## src/rtl/counter_arb_pkg.sv

```systemverilog
// Shared definitions for the counter access arbiter: FSM state encoding,
// default parameter values and a small constant helper.
package counter_arb_pkg;

  localparam int unsigned DEF_N_REQ          = 3;
  localparam int unsigned DEF_LOCKOUT_CYCLES = 16;
  localparam int unsigned DEF_ACK_TIMEOUT    = 255;

  typedef enum logic [1:0] {
    ST_IDLE  = 2'd0,
    ST_ISSUE = 2'd1,
    ST_HOLD  = 2'd2
  } arb_state_t;

  // Larger of two constants, used to size the shared cycle counter.
  function automatic int unsigned max_u(input int unsigned a, input int unsigned b);
    return (a > b) ? a : b;
  endfunction

endpackage

```

## src/rtl/req_edge_detect.sv

```systemverilog
// Per-bit rising-edge detector for the request levels.
// Ports:
//   clk, reset   clock and asynchronous active-high reset
//   level        request levels (already synchronized/debounced)
//   rise_c       combinational rising-edge vector: level & ~prev
// The history register resets to all ones so a level held high through
// reset release does not look like a fresh request.
module req_edge_detect #(
  parameter int unsigned WIDTH = 3
) (
  input  logic             clk,
  input  logic             reset,
  input  logic [WIDTH-1:0] level,
  output logic [WIDTH-1:0] rise_c
);

  logic [WIDTH-1:0] prev_q;

  // Previous-cycle sample of the levels.
  always_ff @(posedge clk or posedge reset) begin
    if (reset) prev_q <= '1;
    else       prev_q <= level;
  end

  assign rise_c = level & ~prev_q;

endmodule

```

## src/rtl/counter_access_arbiter.sv

```systemverilog
// Round-robin arbiter serializing button requests into single commands
// toward a shared counter, with ack timeout and post-command lockout.
// Ports:
//   clk, reset    clock and asynchronous active-high reset
//   req_i         per-requester request levels
//   cmd_valid_o   command valid toward the counter
//   cmd_id_o      granted requester index
//   cmd_ack_i     counter accepted the command (only honoured in ISSUE)
//   grant_o       one-hot of cmd_id_o, zero when no command is valid
//   busy_o        high whenever the FSM is not IDLE
//   overrun_o     pulse: new edge on a requester already pending
//   timeout_o     pulse: command aborted because no ack arrived
// Build option: define CLEAR_PRIORITY_EN to give requester 0 absolute
// priority in IDLE; the others keep rotating among themselves.
module counter_access_arbiter
  import counter_arb_pkg::*;
#(
  parameter int unsigned N_REQ          = DEF_N_REQ,
  parameter int unsigned LOCKOUT_CYCLES = DEF_LOCKOUT_CYCLES,
  parameter int unsigned ACK_TIMEOUT    = DEF_ACK_TIMEOUT
) (
  input  logic                       clk,
  input  logic                       reset,
  input  logic [N_REQ-1:0]           req_i,
  output logic                       cmd_valid_o,
  output logic [$clog2(N_REQ)-1:0]   cmd_id_o,
  input  logic                       cmd_ack_i,
  output logic [N_REQ-1:0]           grant_o,
  output logic                       busy_o,
  output logic                       overrun_o,
  output logic                       timeout_o
);

  localparam int unsigned ID_W      = $clog2(N_REQ);
  localparam int unsigned CNT_MAX   = max_u(ACK_TIMEOUT, LOCKOUT_CYCLES);
  localparam int unsigned CNT_W     = (CNT_MAX < 2) ? 1 : $clog2(CNT_MAX);
  localparam int unsigned ACK_LAST  = ACK_TIMEOUT - 1;
  localparam int unsigned HOLD_LAST = (LOCKOUT_CYCLES == 0) ? 0 : LOCKOUT_CYCLES - 1;

  arb_state_t       state_q, state_d;
  logic [CNT_W-1:0] cnt_q, cnt_d;
  logic [N_REQ-1:0] pending_q, pending_d;
  logic [ID_W-1:0]  last_grant_q, last_grant_d;
  logic [N_REQ-1:0] req_rise;
  logic [N_REQ-1:0] clr_vec;
  logic [ID_W-1:0]  rr_winner;
  logic             cmd_valid_d, busy_d, overrun_d, timeout_d;
  logic [ID_W-1:0]  cmd_id_d;
  logic [N_REQ-1:0] grant_d;

  req_edge_detect #(
    .WIDTH (N_REQ)
  ) u_edge (
    .clk    (clk),
    .reset  (reset),
    .level  (req_i),
    .rise_c (req_rise)
  );

  // Winner search: first pending index upward from last_grant+1, wrapping.
  always_comb begin
    int unsigned idx;
    logic        found;
    rr_winner = last_grant_q;
    found     = 1'b0;
    idx       = 0;
    for (int unsigned off = 1; off <= N_REQ; off++) begin
      idx = 32'(last_grant_q) + off;
      if (idx >= N_REQ) idx = idx - N_REQ;
      if (!found && pending_q[ID_W'(idx)]) begin
        rr_winner = ID_W'(idx);
        found     = 1'b1;
      end
    end
`ifdef CLEAR_PRIORITY_EN
    // Requester 0 overrides rotation; with bit 0 clear the search above
    // already rotates over the remaining requesters only.
    if (pending_q[0]) rr_winner = '0;
`else
`endif
  end

  // Next-state and next-output logic.
  always_comb begin
    state_d      = state_q;
    cnt_d        = cnt_q;
    last_grant_d = last_grant_q;
    cmd_valid_d  = cmd_valid_o;
    cmd_id_d     = cmd_id_o;
    timeout_d    = 1'b0;
    clr_vec      = '0;

    unique case (state_q)
      ST_IDLE: begin
        if (|pending_q) begin
          state_d     = ST_ISSUE;
          cnt_d       = '0;
          cmd_valid_d = 1'b1;
          cmd_id_d    = rr_winner;
        end
      end
      ST_ISSUE: begin
        // An ack on the final allowed cycle still counts as accepted.
        if (cmd_ack_i || (cnt_q == CNT_W'(ACK_LAST))) begin
          timeout_d    = ~cmd_ack_i;
          clr_vec      = N_REQ'(1) << cmd_id_o;
          last_grant_d = cmd_id_o;
          cmd_valid_d  = 1'b0;
          cnt_d        = '0;
          state_d      = (LOCKOUT_CYCLES == 0) ? ST_IDLE : ST_HOLD;
        end else begin
          cnt_d = cnt_q + CNT_W'(1);
        end
      end
      ST_HOLD: begin
        if (cnt_q == CNT_W'(HOLD_LAST)) begin
          state_d = ST_IDLE;
          cnt_d   = '0;
        end else begin
          cnt_d = cnt_q + CNT_W'(1);
        end
      end
      default: begin
        state_d     = ST_IDLE;
        cnt_d       = '0;
        cmd_valid_d = 1'b0;
      end
    endcase

    // New edges win over the clear of the command just finished.
    pending_d = (pending_q & ~clr_vec) | req_rise;
    overrun_d = |(req_rise & pending_q);
    busy_d    = (state_d != ST_IDLE);
    grant_d   = cmd_valid_d ? (N_REQ'(1) << cmd_id_d) : '0;
  end

  // State and registered outputs.
  always_ff @(posedge clk or posedge reset) begin
    if (reset) begin
      state_q      <= ST_IDLE;
      cnt_q        <= '0;
      pending_q    <= '0;
      last_grant_q <= ID_W'(N_REQ - 1);
      cmd_valid_o  <= 1'b0;
      cmd_id_o     <= '0;
      grant_o      <= '0;
      busy_o       <= 1'b0;
      overrun_o    <= 1'b0;
      timeout_o    <= 1'b0;
    end else begin
      state_q      <= state_d;
      cnt_q        <= cnt_d;
      pending_q    <= pending_d;
      last_grant_q <= last_grant_d;
      cmd_valid_o  <= cmd_valid_d;
      cmd_id_o     <= cmd_id_d;
      grant_o      <= grant_d;
      busy_o       <= busy_d;
      overrun_o    <= overrun_d;
      timeout_o    <= timeout_d;
    end
  end

endmodule

```

## config.mk

```make
export PLATFORM = asap7
export DESIGN_NAME = counter_access_arbiter
export DESIGN_NICKNAME = d
export VERILOG_FILES = /design/src/rtl/counter_arb_pkg.sv /design/src/rtl/req_edge_detect.sv /design/src/rtl/counter_access_arbiter.sv
export SDC_FILE = /design/constraint.sdc
export NUM_CORES = 1
export LEC_CHECK = 0
export ABC_CLOCK_PERIOD_IN_PS = 240
export BUFFER_PORTS_ARGS = -buffer_cell BUFx2_ASAP7_75t_R
export CORE_MARGIN = 1
export CORE_UTILIZATION = 32
export CORNER = BC
export DETAILED_ROUTE_END_ITERATION = 8
export PLACE_DENSITY = 0.48
export SYNTH_ARGS = -nofsm -noshare
export SYNTH_HDL_FRONTEND = slang
export SYNTH_SLANG_ARGS = --single-unit
export TNS_END_PERCENT = 30
```

## constraint.sdc

```tcl
# times in ps, capacitances in fF
create_clock -name clk -period 240 [get_ports clk]
set_input_delay 48 -clock clk [delete_from_list [all_inputs] [get_ports clk]]
set_output_delay 48 -clock clk [all_outputs]
set_load 1 [all_outputs]
```

## asap7_excerpts/config.mk

```make
# From asap7/config.mk (excerpt)
# The design's config.mk overrides what is set with ?=.
export DONT_USE_CELLS          = *x1p*_ASAP7* *xp*_ASAP7*
export DONT_USE_CELLS          += SDF* ICG*
export MIN_ROUTING_LAYER       ?= M2
export MIN_CLK_ROUTING_LAYER   ?= M4
export MAX_ROUTING_LAYER       ?= M7
```

## asap7_excerpts/tech.lef

```lef
# From asap7/lef/asap7_tech_1x_201209.lef (excerpt)
LAYER M1
  TYPE ROUTING ;
  DIRECTION VERTICAL ;
  PITCH 0.036 ;
  WIDTH 0.018 ;
END M1
LAYER M2
  TYPE ROUTING ;
  DIRECTION HORIZONTAL ;
  WIDTH 0.018 ;
  PITCH 0.045 0.036 ;
END M2
LAYER M3
  TYPE ROUTING ;
  DIRECTION VERTICAL ;
  PITCH 0.036 ;
  WIDTH 0.018 ;
END M3
LAYER M4
  TYPE ROUTING ;
  DIRECTION HORIZONTAL ;
  PITCH 0.048 ;
  WIDTH 0.024 ;
END M4
LAYER M5
  TYPE ROUTING ;
  DIRECTION VERTICAL ;
  PITCH 0.048 ;
  WIDTH 0.024 ;
END M5
LAYER M6
  TYPE ROUTING ;
  DIRECTION HORIZONTAL ;
  PITCH 0.064 ;
  WIDTH 0.032 ;
END M6
LAYER M7
  TYPE ROUTING ;
  DIRECTION VERTICAL ;
  PITCH 0.064 ;
  WIDTH 0.032 ;
  TYPE ROUTING ;
  DIRECTION VERTICAL ;
END M7
# From asap7/lef/asap7sc7p5t_28_R_1x_220121a.lef (excerpt)
SITE asap7sc7p5t
  CLASS CORE ;
  SIZE 0.054 BY 0.270 ;
END asap7sc7p5t
```

## asap7_excerpts/setRC.tcl

```tcl
# From asap7/setRC.tcl (excerpt)
# Resistance in kohm and capacitance in fF, per um of wire. Final timing uses extracted values instead.
set_layer_rc -layer M2 -resistance 4.62311E-02 -capacitance 1.84542E-01
set_layer_rc -layer M3 -resistance 3.63251E-02 -capacitance 1.53955E-01
set_layer_rc -layer M4 -resistance 2.03083E-02 -capacitance 1.89434E-01
set_layer_rc -layer M5 -resistance 1.93005E-02 -capacitance 1.71593E-01
set_layer_rc -layer M6 -resistance 1.18619E-02 -capacitance 1.76146E-01
set_layer_rc -layer M7 -resistance 1.25311E-02 -capacitance 1.47030E-01
set_wire_rc -signal -resistance 3.23151E-02 -capacitance 1.73323E-01
set_wire_rc -clock -resistance 5.13971E-02 -capacitance 1.44549E-01
```

## asap7_excerpts/cells.lib

```liberty
/* Parts of the Liberty data used for synthesis and timing (excerpt, values as in the source).
   Cells: for some kinds of gate, the type with the most total area after synthesis. Some cells of
   the worst setup path after synthesis are included. Some of that path's arcs have their delay
   table, in full. The other tables are samples, cut to their first index points. Units and nominal
   conditions, the same in each file, are given once. Everything else is left out. */
/* asap7/lib/NLDM/asap7sc7p5t_INVBUF_RVT_FF_nldm_220122.lib.gz */
library (asap7sc7p5t_INVBUF_RVT_FF_nldm_211120) {
  delay_model : table_lookup;
  capacitive_load_unit (1,ff);
  leakage_power_unit : "1pW";
  time_unit : "1ps";
  voltage_unit : "1V";
  nom_temperature : 0;
  nom_voltage : 0.77;
  operating_conditions (PVT_0P77V_0C) {
    process : 1;
    temperature : 0;
    voltage : 0.77;
  }
  cell (INVx1_ASAP7_75t_R) {
    area : 0.04374;
    leakage_power () {
      value : 32.6162;
    }
    pin (Y) {
      direction : output;
      function : "!A";
    }
    pin (A) {
      direction : input;
      capacitance : 0.683716;
    }
  }
}
/* asap7/lib/NLDM/asap7sc7p5t_SIMPLE_RVT_FF_nldm_211120.lib.gz */
library (asap7sc7p5t_SIMPLE_RVT_FF_nldm_250407) {
  lu_table_template (delay_template_7x7) {
    variable_1 : input_net_transition;
    variable_2 : total_output_net_capacitance;
  }
  power_lut_template (power_template_7x7) {
    variable_1 : input_transition_time;
    variable_2 : total_output_net_capacitance;
  }
  cell (NAND2x1_ASAP7_75t_R) {
    area : 0.08748;
    cell_leakage_power : 73.0228;
    leakage_power () {
      value : 73.0228;
    }
    pin (Y) {
      direction : output;
      function : "(!A) + (!B)";
      internal_power () {
        related_pin : "B";
        rise_power (power_template_7x7) {
          index_1 ("5, 10, 20");
          index_2 ("0.72, 1.44, 2.88");
          values ( \
            "0.258992, 0.283162, 0.305277", \
            "0.236216, 0.257186, 0.281577", \
            "0.228164, 0.240709, 0.257539" \
          );
        }
      }
    }
    pin (A) {
      direction : input;
      capacitance : 1.07898;
    }
    pin (B) {
      direction : input;
      capacitance : 1.08055;
    }
  }
  cell (OR3x1_ASAP7_75t_R) {
    area : 0.08748;
    pin (Y) {
      direction : output;
      function : "(A) + (B) + (C)";
      timing () {
        related_pin : "C";
        timing_sense : positive_unate;
        timing_type : combinational;
        cell_fall (delay_template_7x7) {
          index_1 ("5, 10, 20, 40, 80, 160, 320");
          index_2 ("0.72, 1.44, 2.88, 5.76, 11.52, 23.04, 46.08");
          values ( \
            "19.7481, 22.3152, 26.5745, 33.9556, 47.627, 74.3527, 127.546", \
            "20.6325, 23.1986, 27.4568, 34.8433, 48.5186, 75.2448, 128.466", \
            "22.3352, 24.8895, 29.1497, 36.5426, 50.231, 76.9363, 130.167", \
            "24.8863, 27.5249, 31.9081, 39.4055, 53.1461, 79.8719, 133.097", \
            "28.8688, 31.6153, 36.1276, 43.787, 57.6517, 84.5071, 137.781", \
            "35.5537, 38.5003, 43.2339, 51.0964, 65.1403, 92.0723, 145.468", \
            "46.9844, 50.262, 55.4162, 63.687, 78.1133, 105.19, 158.615" \
          );
        }
      }
    }
    pin (A) {
      direction : input;
      capacitance : 0.653695;
    }
    pin (B) {
      direction : input;
      capacitance : 0.613187;
    }
    pin (C) {
      direction : input;
      capacitance : 0.646268;
    }
  }
  cell (XOR2x2_ASAP7_75t_R) {
    area : 0.16038;
    pin (Y) {
      direction : output;
      function : "(A * !B) + (!A * B)";
      timing () {
        related_pin : "B";
        timing_sense : non_unate;
        timing_type : combinational;
        cell_rise (delay_template_7x7) {
          index_1 ("5, 10, 20, 40, 80, 160, 320");
          index_2 ("1.44, 2.88, 5.76, 11.52, 23.04, 46.08, 92.16");
          values ( \
            "23.7563, 26.3745, 30.8549, 38.8895, 54.2573, 84.6917, 145.422", \
            "25.3921, 28.0178, 32.4869, 40.5247, 55.8974, 86.3347, 147.082", \
            "28.3523, 30.9757, 35.4471, 43.4804, 58.8523, 89.293, 150.045", \
            "32.7811, 35.3928, 39.8584, 47.8967, 63.2699, 93.7107, 154.458", \
            "39.2371, 41.8523, 46.3264, 54.3679, 69.7531, 100.177, 160.907", \
            "48.7828, 51.403, 55.8866, 63.9474, 79.327, 109.777, 170.522", \
            "63.5591, 66.2051, 70.6985, 78.7952, 94.2042, 124.651, 185.44" \
          );
        }
      }
    }
    pin (A) {
      direction : input;
      capacitance : 0.995826;
    }
    pin (B) {
      direction : input;
      capacitance : 1.08174;
    }
  }
}
/* asap7/lib/NLDM/asap7sc7p5t_SEQ_RVT_FF_nldm_220123.lib */
library (asap7sc7p5t_SEQ_RVT_FF_nldm_220123) {
  power_lut_template (passive_power_template_7x1) {
    variable_1 : input_transition_time;
  }
  cell (DFFASRHQNx1_ASAP7_75t_R) {
    area : 0.37908;
    leakage_power () {
      value : 190.671;
    }
    pin (QN) {
      direction : output;
      function : "IQN";
    }
    pin (CLK) {
      direction : input;
      capacitance : 0.503152;
      internal_power () {
        when : "(!D * !RESETN * !SETN * !QN)";
        rise_power (passive_power_template_7x1) {
          index_1 ("5, 10");
          values ( \
            "0.3345, 0.32966" \
          );
        }
      }
    }
    pin (D) {
      direction : input;
      capacitance : 0.623429;
    }
    pin (RESETN) {
      direction : input;
      capacitance : 0.802909;
    }
    pin (SETN) {
      direction : input;
      capacitance : 1.16446;
    }
    ff (IQN,IQNN) {
      clear : "!SETN";
      clocked_on : "CLK";
      next_state : "!D";
      preset : "!RESETN";
    }
  }
}
```

The excerpt's cells in the synthesized netlist
{"cell": "DFFASRHQNx1", "n": 27, "area_um2": 10.235}
{"cell": "NAND2x1", "n": 14, "area_um2": 1.225}
{"cell": "INVx1", "n": 20, "area_um2": 0.875}
{"cell": "XOR2x2", "n": 2, "area_um2": 0.321}
{"cell": "OR3x1", "n": 3, "area_um2": 0.262}
{"cell": "types not in the excerpt (24)", "n": 59, "area_um2": 6.532}
{"cell": "total", "n": 125, "area_um2": 19.450}

Slew, load and delay along the worst setup path after synthesis
No wires, ideal clock.
{"block": "synth_launch", "path_kind": "register -> register", "launch_clock_arrival_ps": 0.0}
{"cell": "DFFASRHQNx1", "pins": "CLK -> QN", "edges": "rise -> fall", "input_transition_ps": 0.0, "load_fF": 5.41, "cell_delay_ps": 53.7}
{"cell": "AND5x2", "pins": "E -> Y", "edges": "fall -> fall", "input_transition_ps": 38.8, "load_fF": 3.94, "cell_delay_ps": 35.5}
{"cell": "OR5x1", "pins": "D -> Y", "edges": "fall -> fall", "input_transition_ps": 14.5, "load_fF": 2.90, "cell_delay_ps": 41.1}
{"cell": "OR3x1", "pins": "C -> Y", "edges": "fall -> fall", "input_transition_ps": 22.9, "load_fF": 1.68, "cell_delay_ps": 26.0}
{"cell": "XOR2x2", "pins": "B -> Y", "edges": "fall -> rise", "input_transition_ps": 13.7, "load_fF": 1.09, "cell_delay_ps": 25.8}
{"cell": "AND2x4", "pins": "B -> Y", "edges": "rise -> rise", "input_transition_ps": 8.1, "load_fF": 0.62, "cell_delay_ps": 13.0}
{"block": "synth_capture", "arrival_time_ps": 195.1, "required_ps": 225.5, "slack_ps": 30.4}

==> qor.yml <==
yosys:
  synthesis.area_per_instance_um2: 0.1556
  synth.ff_latch_count: 27
  synth_area_um2: 19.45
  cells_after_synthesis: 125
  synth_sequential_area_ratio_pct: 52.62
  unique_masters_post_synth: 29
  synth.top_cell.area_share_pct: 52.62
  postSynth.topFlopCell: "DFFASRHQNx1"
  synth.yosys.warnings: 1
  synth_async_sr_flop_share_pct: 100.0
  post_synth_main_area_contributors: "DFFASRHQNx1, NAND2x1, INVx1"
  yosysTopAreaCell: "DFFASRHQNx1"
  yosys.cell_count.top_type: "DFFASRHQNx1"
  synth.top_cells.by_count: "DFFASRHQNx1, INVx1, NAND2x1"
sta:
  timing_hold_violations_final: 0
  timing.setup.tns_ps: 0
  maxClockFrequency_mhz: 4889
  setup_viol_count_final: 0
  period_share_pct: 85.23
  setup_repair_after_global_routing_missed_its_margin: "no"
  post-route-min-period_ps: 204.6
  clock-skew-final_ps: 3.835
  holdWs_ps: 6.359
  tightestPinTransition_ps: 116.8
  timing_max_transition_violations_final: 0
  slew_headroom_pct: 63.51
place:
  dpl.cell_count: 223
  io_buffer_count: 14
  weighted_congestion_reported_at_the_end_of_routability_driven_placement: 0.5184
  place.detailed.hpwl_um: 243.7
finish:
  antenna_cells_inserted: 0
  syn2layout_area_growth_pct: 22.04
  layout.cells.non_filler: 227
  layout.nets: 178
  fraction_of_final_layout_cells_sized_beyond_drive_strength_1_pct: 27.49
critical_path:
  crit_path_start_kind: "register"
  crit_path_top_delay_cell: "DFFASRHQNx1"
  cp_buf_inv_count: 0
  worst_ep_arrival_time_ps: 245
  criticalPathCategory: "register to register"
  worst-path-max-fanout: 7
  largest_delay_share_family_worst_path: "simple AND/OR/NAND/NOR gates"
  crit_path_cell_trace: "OR4x1, OR5x1, AO32x1, OR2x6, AND2x4"
  slowest_delay_ps: 59
  critical_path_required_ps: 281
  worst_setup_path_end_kind: "register"
clocking:
  total_setup_buffers_inserted_after_cts: 0
  holdBufCountCts: 0
  cts_resized: 0
  tritoncts.num_buffers: 3
  cts_tree: "done"
  clk_transition_reported_paths_ps: 33
  master_cell_of_the_clock_root_buffer: "BUFx2"
  htree_levels: 1
  clk_latency_ps: 38
  clockBufferDepth: 2
  clock_sinks: 27
routing:
  detailedRoute.firstPassIterationCount: 3
  route.vias.total: 1216
  drc: 0
  m3WireLength_um: 155
  routed_wire_length_per_instance_um: 1.396
  top_signal_layer_used: "M5"
  drt_iter0_drc: 1
  m4_length_um: 18
  ant_nets: 0
  wirelength_um: 317
  wl_m2_um: 134
  number_of_vias_per_cell: 5.357
job:
  count_of_max_cap_constraint_violations: 0
power_and_ir_drop:
  power_per_cell_area_nw_per_um2: 26580
  static-leakage-power_nw: 10.28
  vdd_drop_max_uv: 3870
floorplan:
  floorplan.die.width_um: 9.796
  io_pins: 15
  start_util_pct: 33.32
  rows: 28
  die_height_um: 9.796
  die_area_um2: 95.96
  core_area_um2: 58.38
outcome:
  run_status: "complete, no violations"
global_routing:
  global_route_wire_length_before_repair_um: 539
  globalRouteOverflowTotal: 0
  pin_count_of_the_biggest_net_entering_global_routing: 18
  overall_routing_resource_usage_pct: 4.329
  number_of_global_route_vias_before_repair: 1180
worst_hold_path:
  worst_min_path_class: "primary input to register"
[per-stage QoR]
stage                     area (um^2)  setup slack [ps]  total power [mW]  utilization (%)
after global routing            23.74             31.13            0.6589            40.66
after detailed placement        23.44             36.58            0.5641            40.16
after floorplan                 20.59             30.40            0.5057                -
final                           23.74             35.44            0.6308            40.66
after CTS                       23.74             36.04            0.6375            40.66
after global placement          23.44             37.59            0.5631            40.16
[cells in the final DEF (no fill, tap or decap)]
master,Yosys,layout
AOI22x1,1,1
AO21x1,7,7
AO22x1,1,1
BUFx2,2,18
OR5x1,3,3
AO32x1,1,1
AND3x2,5,5
NOR3x1,1,1
OAI21x1,7,7
OR2x6,1,1
XOR2x2,2,2
AND3x1,7,7
OR3x1,3,3
OA222x2,1,1
NAND2x1,14,14
NAND3x1,2,2
TIEHIx1,1,27
OR2x2,4,4
INVx1,20,20
AND2x4,2,2
NOR2x1,1,1
OA221x2,1,1
OA21x2,3,3
BUFx3,2,6
AND5x2,1,1
OR4x1,1,1
AND2x2,3,3
DFFASRHQNx1,27,27
AOI21x1,1,1
[metal layers]
metal / up-vias / track usage [%]
M4: 10 / 1.592
M1: 478 / -
M2: 688 / 9.869
M5: 0 / 1.397
M6: 0 / 0
M7: - / 0
M3: 40 / 8.307
[path summary, 6_finish.rpt]
kind	end	slack, ps	cells after the start	start
worst min register to register	pending_q[1]	44	2	u_edge.prev_q[1]
worst max-delay path	cnt_q[7]	35	5	cnt_q[5]
min in group asynchronous	pending_q[2]	32	2	reset
worst min-delay path	u_edge.prev_q[0]	6	1	req_i[0]
worst max register to register	cnt_q[7]	35	5	cnt_q[5]
max in group asynchronous	cnt_q[4]	145	3	reset
[logic make-up after synthesis]
logic type	count (synthesis)	synth area share (%)
other	1	0.2249
DFF	27	52.62
and+or+nand+nor	48	25.71
AOI/OAI and AO/OA	23	13.64
xor gates and xnor gates	2	1.649
buffers and inverters	24	6.147
[power breakdown]
part	internal (mW)	total [mW]	switching (mW)
Clock	0.0225	0.0730	0.0505
Combinational	0.142	0.306	0.164
Sequential	0.209	0.251	0.0428
Total	0.373	0.631	0.257
[sequential cells by signal, indices dropped and copies added, names as in the netlist, 2 cells and up]
| register | count |
|---|---|
| last_grant_q | 2 |
| u_edge.prev_q | 3 |
| cnt_q | 8 |
| grant_o | 3 |
| cmd_id_o | 2 |
| state_q | 2 |
| pending_q | 3 |
[worst register-to-register path, stage delays in order, from the launching register on]
cell	delay (ps)
DFFASRHQNx1	59
OR4x1	30
OR5x1	45
AO32x1	35
OR2x6	24
AND2x4	16
[layout make-up]
class | count | area [um^2]
fill | 300 | 34.64
sequential | 27 | 10.24
multi-input combinational | 73 | 7.975
tap | 56 | 1.633
timing repair buffer | 20 | 1.545
tie | 27 | 1.181
inverter | 20 | 0.8748
clock buffer | 4 | 0.2916
Power figures use the tool's default switching activity.
